$ cat config.mk
export PLATFORM = asap7
export DESIGN_NAME = fifo_access_ctrl
export DESIGN_NICKNAME = d
export VERILOG_FILES = /design/src/rtl/fifo_access_ctrl.sv
export SDC_FILE = /design/constraint.sdc
export NUM_CORES = 1
export LEC_CHECK = 0
export BUFFER_PORTS_ARGS = -buffer_cell BUFx2_ASAP7_75t_R
export CAP_MARGIN = 20
export CORE_UTILIZATION = 44
export CORNER = WC
export CTS_CLUSTER_DIAMETER = 25
export DETAILED_ROUTE_END_ITERATION = 6
export PLACE_DENSITY = 0.68
export SYNTH_ARGS = -nofsm -noshare
export SYNTH_HDL_FRONTEND = slang
export SYNTH_SLANG_ARGS = --single-unit
$ cat constraint.sdc
# times in ps, capacitances in fF
create_clock -name i_clk -period 441 [get_ports i_clk]
set_clock_uncertainty 20 [all_clocks]
set_input_delay 44.1 -clock i_clk [delete_from_list [all_inputs] [get_ports i_clk]]
set_output_delay 44.1 -clock i_clk [all_outputs]
set_load 3 [all_outputs]
$ cat src/rtl/fifo_access_ctrl.sv
// ----------------------------------------------------------------------------
// fifo_access_ctrl
//
// Access controller in front of a push/pop FIFO. Two producers share the
// single push slot under round-robin arbitration, and one consumer is served
// for pop. The controller keeps its own occupancy count to block overflow and
// underflow. It can also run a flush that pops the FIFO down to empty.
//
// Ports:
//   i_clk          clock, all state changes on posedge
//   i_rst          asynchronous active-high reset
//   i_req_push[1:0] level push request per producer (held until granted)
//   i_req_pop      level pop request from the consumer
//   i_flush_req    single-cycle pulse that starts a flush
//   o_push         registered push strobe to the FIFO
//   o_pop          registered pop strobe to the FIFO
//   o_gnt_push[1:0] registered one-hot push grant, coincides with o_push
//   o_gnt_pop      registered pop grant, low during flush
//   o_fifo_count   occupancy including the operations issued this cycle
//   o_full         o_fifo_count == MAXCOUNT
//   o_empty        o_fifo_count == 0
//   o_flush_done   one-cycle pulse when a flush completes
// ----------------------------------------------------------------------------
module fifo_access_ctrl #(
    parameter int MAXCOUNT = 16,
    parameter int CW       = $clog2(MAXCOUNT + 1)
) (
    input  logic          i_clk,
    input  logic          i_rst,
    input  logic [1:0]    i_req_push,
    input  logic          i_req_pop,
    input  logic          i_flush_req,
    output logic          o_push,
    output logic          o_pop,
    output logic [1:0]    o_gnt_push,
    output logic          o_gnt_pop,
    output logic [CW-1:0] o_fifo_count,
    output logic          o_full,
    output logic          o_empty,
    output logic          o_flush_done
);

    localparam logic ST_RUN   = 1'b0;
    localparam logic ST_FLUSH = 1'b1;

    logic          r_state;
    logic          r_last;      // index of the most recently granted producer
    logic [CW-1:0] r_count;

    logic          w_pop_ok;
    logic          w_push_ok;
    logic [1:0]    w_grant;

    // A push at full is legal only when a pop leaves on the same edge.
    assign w_pop_ok  = i_req_pop && (r_count != '0);
    assign w_push_ok = (|i_req_push) && ((r_count < CW'(MAXCOUNT)) || w_pop_ok);

    // NOTE: every combinational output gets a default before any branch so
    // that no path leaves it unassigned and a latch is never inferred.
    always_comb begin
        w_grant = 2'b00;
        if (w_push_ok) begin
            case (i_req_push)
                2'b01:   w_grant = 2'b01;
                2'b10:   w_grant = 2'b10;
                // Both requesting: the one that did not win last time wins.
                default: w_grant = r_last ? 2'b01 : 2'b10;
            endcase
        end
    end

    // NOTE: state registers use non-blocking assignments so every register
    // samples the pre-edge values, independent of statement order.
    always_ff @(posedge i_clk or posedge i_rst) begin
        if (i_rst) begin
            r_state      <= ST_RUN;
            r_last       <= 1'b1;
            r_count      <= '0;
            o_push       <= 1'b0;
            o_pop        <= 1'b0;
            o_gnt_push   <= 2'b00;
            o_gnt_pop    <= 1'b0;
            o_flush_done <= 1'b0;
        end else begin
            case (r_state)
                ST_RUN: begin
                    o_push       <= w_push_ok;
                    o_pop        <= w_pop_ok;
                    o_gnt_push   <= w_grant;
                    o_gnt_pop    <= w_pop_ok;
                    o_flush_done <= 1'b0;
                    if (w_push_ok) begin
                        r_last <= w_grant[1];
                    end
                    if (w_push_ok && !w_pop_ok) begin
                        r_count <= r_count + 1'b1;
                    end else if (!w_push_ok && w_pop_ok) begin
                        r_count <= r_count - 1'b1;
                    end
                    // Operations decided on this edge still go out.
                    if (i_flush_req) begin
                        r_state <= ST_FLUSH;
                    end
                end
                default: begin
                    // Requests are held off; a new flush_req is ignored here.
                    o_push     <= 1'b0;
                    o_gnt_push <= 2'b00;
                    o_gnt_pop  <= 1'b0;
                    if (r_count != '0) begin
                        o_pop        <= 1'b1;
                        o_flush_done <= 1'b0;
                        r_count      <= r_count - 1'b1;
                    end else begin
                        o_pop        <= 1'b0;
                        o_flush_done <= 1'b1;
                        r_state      <= ST_RUN;
                    end
                end
            endcase
        end
    end

    assign o_fifo_count = r_count;
    assign o_full       = (r_count == CW'(MAXCOUNT));
    assign o_empty      = (r_count == '0);

endmodule

Word-level counts from Yosys, hierarchy flattened:

Cells that the tools add are included.

* register bits after elaboration: 13
* latch bits: 0
* bits in writable memories: 0
* ROM bits: 0
* input port bits: 6
* output and inout port bits: 13
* word-level logic and storage cells: 45
* memories kept: 0

* $add $sub $neg: 2
* multiply operators: 0
* div/mod/pow operators: 0
* $lt $le $gt $ge: 1
* equality and inequality tests: 4
* shift operators: 0
* mux-type cells: 16
* bitwise operators: 1
* reductions and logical operators: 13

Operator list (count)
* 2-to-1 mux 5 bit: 4
* 2-to-1 mux 1 bit: 8
* 2-to-1 mux 2 bit: 3
* adder 5 x 1 -> 5 bit, second input constant: 1
* equality test 5 bit, second input constant: 1
* logical NOT 5 bit: 1
* < comparator 5 bit, second input constant: 1
* nonzero test 5 bit: 1
* subtractor 5 x 1 -> 5 bit, second input constant: 1
* logical AND 1 bit: 4
* one-hot mux 2 bit (2 select lines): 1
* AND reduction 2 bit: 2
* nonzero test 3 bit: 1
* equality test 2 x 1 -> 1 bit, second input constant: 1
* equality test 2 bit, second input constant: 1
* logical NOT 1 bit: 2
* != test 2 x 1 -> 1 bit, second input constant: 1
* OR reduction 2 bit: 1
* logical OR 1 bit: 1
* NOT 1 bit: 1

Depth between registers and ports, before layout:

* depth after elaboration: 9
* gate-level depth with buffers: 7
* mapped depth without buffers: 6

Worst setup path before layout:

OpenSTA, ideal clock, no wires.

* path type: register -> register
* start: register r_count[1], in the netlist o_fifo_count[1]
* end: register r_count[2], in the netlist o_fifo_count[2]
* library setup time: 34.5 ps
* arrival time: 369.9 ps
* required time: 386.5 ps
* slack: 16.6 ps
* stages on the path, launching flop included: 8
* buffers on the path: 1
* period minus slack after synthesis: 424.4 ps
* cell sequence: DFFASRHQNx1 -> BUFx4f -> AND4x2 -> NAND2x1 -> INVx2 -> AO32x2 -> AO21x1 -> XNOR2x2

* longest elaborated chain between the ends: 8
* elaborated cells on any way between the ends: 18
* classes of those cells: add/sub (2); order compare (1); eq/ne (1); mux (4); reduce/logical (10)

RTL lines
* from (decl): RTL line 48 `logic [CW-1:0] r_count;`
* from (signal assigned): RTL line 96 `r_count <= r_count + 1'b1;`
* from (signal assigned): RTL line 98 `r_count <= r_count - 1'b1;`
* from (signal assigned): RTL line 113 `r_count <= r_count - 1'b1;`
* branches (longest 8 deep; another with < comparator 5 bit)

Several ways; the timed one is not identified. The select of a mux whose other input is x is not followed.
A chain may end at the register's enable or synchronous reset.

Worst setup path after layout:

* start: register r_count[3], in the netlist o_fifo_count[3]
* end: register r_count[4], in the netlist o_fifo_count[4]

The elaborated chain is that of the path after synthesis.

==> impl_metrics.toml <==
[floorplan]
coreArea_um2 = 21.8
initial_core_util = 0.470
dieArea_um2 = 46.6
chipHeight_um = 6.83
num_rows = 17
die_x_um = 6.83
pin_count = 19

[finish]
fill_cells = 120
antenna_cells = 0
nets = 116
finalNonFillerCells = 143
drive_above_1_share = 0.385
area_growth_pct = 31.3
design_area_um2 = 13.5

[sta]
timing.hold.ws_ps = -2.97
rsz0062_at_grt = "false"
max-slew-margin-rel = 0.464
hold_viol = 6
setup_violations = 0
fin_ws_ps = 30.8
fin_crit_ps = 410
min_period_over_period = 0.930
worst_pin_slew_ps = 172
setup_tns_ps = 0
fmax_mhz = 2440
report.final.slew_viol_count = 0

[place]
gp_congestion = 0.465
port_buffers = 18
dp_slack_ps = 32.2
dpl_cell_area_um2 = 12.9
placedCellCount = 136
post-dp-hpwl_um = 129

[logic_synthesis]
ys.flop_type = "DFFASRHQNx1"
synthArstFlopShare = 1.00
netlist_area_um2 = 10.3
yosysMostFrequentCell = "INVx1"
ys_top_cells_by_count = "17 x INVx1, 13 x DFFASRHQNx1, 4 x AND3x1, 4 x NAND2x1, 4 x XNOR2x2"
syn_avg_cell_area_um2 = 0.140
synth_top_area_cell = "DFFASRHQNx1"
seq_area_frac_synth = 0.481
ys_ff_latch = 13
yosysWarnings = 1
synth.distinct_cells = 24
synthTopCellsByArea = "DFFASRHQNx1 48%, INVx1 7.3%, XNOR2x2 6.3%"
synth_cells = 73
yosys.area.top_type_share = 0.481

[run_status]
status = "finished with violations"
violations = "hold timing"

[clocking]
ctsResizeCount = 0
clk_latency_ps = 62
clkSlewWorstSetupHoldPaths_ps = 37
cts_max_path_buffers = 2
cts_root_buf = "BUFx2"
post_cts_hold_buffer_count = 3
cts_sinks = 13
tritoncts = "done"
cts_buffers = 3
postCtsSetupBuffers = 0
h-tree-depth = 1

[run]
drv_cap = 0

[detailed_routing]
drt_drc_violations_left = 0
routed_wl_um = 158
viasPerCell = 4.94
dr.pass1.iters = 2
final_antenna_net_count = 0
wl_per_cell_um = 1.10
drtIter0Drc = 8
vias = 707

[worst_setup_path]
crit_type = "register to register"
r2r-start = "o_fifo_count[3]"
path_max_fanout = 7
crit_required_ps = 455
end_kind = "register"
crit_path_start_kind = "register"
critPathLaunch = "o_fifo_count[3]"
arrival_ps = 425

[global_routing]
grt_pass1_wl_um = 254
first_global_vias = 628
grt_max_degree = 14
grtUsageTotal = 0.0461
grt-ovfl-total = 0

[power_and_ir_drop]
clkPwrFrac = 0.115
pwr-share-comb = 0.544
leakage_nw = 126
ir_worst_vdd_mv = 3.51
swShare = 0.394
pwr-share-seq = 0.341
p_switching_mw = 0.0541
power.density_nw_per_um2 = 10200
p_int_mw = 0.0832

[min_path]
hold_class = "input pin to asynchronous set/reset pin"
worst max-delay path, stage by stage, from the launching register on:
cell and delay [ps]:
DFFASRHQNx1 102, AND4x2 78, OAI21x1 46, OR5x1 79, AO21x1 39, XNOR2x1 19
cell families (layout without fill, tap and decap cells):
kind of cell	after synthesis	count (layout)	synth area share
compound gates	14	14	0.148
xor+xnor	6	6	0.0967
buf+inv	23	47	0.119
flops	13	13	0.481
other cells	1	13	0.00427
simple gates	16	16	0.151
power by group through the flow:
stage,Clock [mW],Combinational [mW],Sequential (mW)
global route,0.0168,0.0788,0.0474
finish,0.0158,0.0748,0.0468
CTS,0.0160,0.0757,0.0468
floorplan,0,0.0601,0.0475
detailed placement,0,0.0751,0.0476
global placement,0,0.0746,0.0474
per-layer routing:
metal  share of wire  wire length, um  GRT usage  vias up
M1                 -                -          -      282
M2              0.38               60     0.0896      380
M3              0.44               69     0.0838       34
M4              0.13               21     0.0315       11
M5             0.051                8     0.0254        0
M6                 0                0          0        0
M7                 0                0          0        -
area by class of cell:
| cell class | instances | area [um2] | area share |
|---|---|---|---|
| flip-flops and latches | 13 | 4.93 | 0.366 |
| well taps | 34 | 0.991 | 0.0737 |
| inverters | 18 | 0.802 | 0.0596 |
| tie cells | 13 | 0.569 | 0.0423 |
| repair buffers | 25 | 1.82 | 0.135 |
| clock buffers | 4 | 0.292 | 0.0217 |
| multi-input cells | 36 | 4.05 | 0.301 |
cell usage in the layout, fill, tap and decap left out, drive strengths merged:
cell       instances
AND2               1
OA21               3
DFFASRHQN         13
AO21               3
INV               18
XNOR2              6
AND3               4
NAND3              1
AOI21              2
OAI21              3
OR4                1
AO32               1
TIEHI             13
OA211              2
BUF               29
OR5                1
OR3                2
NAND2              4
NOR2               1
AND4               1
final timing paths:
check | to | slack (ps) | cells after the start
setup / recovery | o_fifo_count[4] | 31 | 5
hold / removal | o_fifo_count[1] | -3 | 2
setup reg to reg | o_fifo_count[4] | 31 | 5
hold reg to reg | r_last | 71 | 1
max in group asynchronous | r_last | 318 | 2
min in group i_clk | o_push | 8 | 3
metrics by stage:
stage / total power, mW / hold slack [ps] / util
after floorplan: 0.108 / 25.8 / -
after global placement: 0.122 / 57.2 / 0.594
after detailed placement: 0.123 / 57.1 / 0.594
after CTS: 0.139 / 0.399 / 0.617
after global routing: 0.143 / 0.535 / 0.617
final: 0.137 / -2.97 / 0.617
state kept, by name, indices dropped and copies added (netlist names):
| register | count |
|---|---|
| o_gnt_push | 2 |
| o_pop | 1 |
| r_last | 1 |
| o_fifo_count | 5 |
| o_gnt_pop | 1 |
| r_state | 1 |
| o_push | 1 |
| o_flush_done | 1 |
No activity file was read; power rests on OpenSTA's default activity.
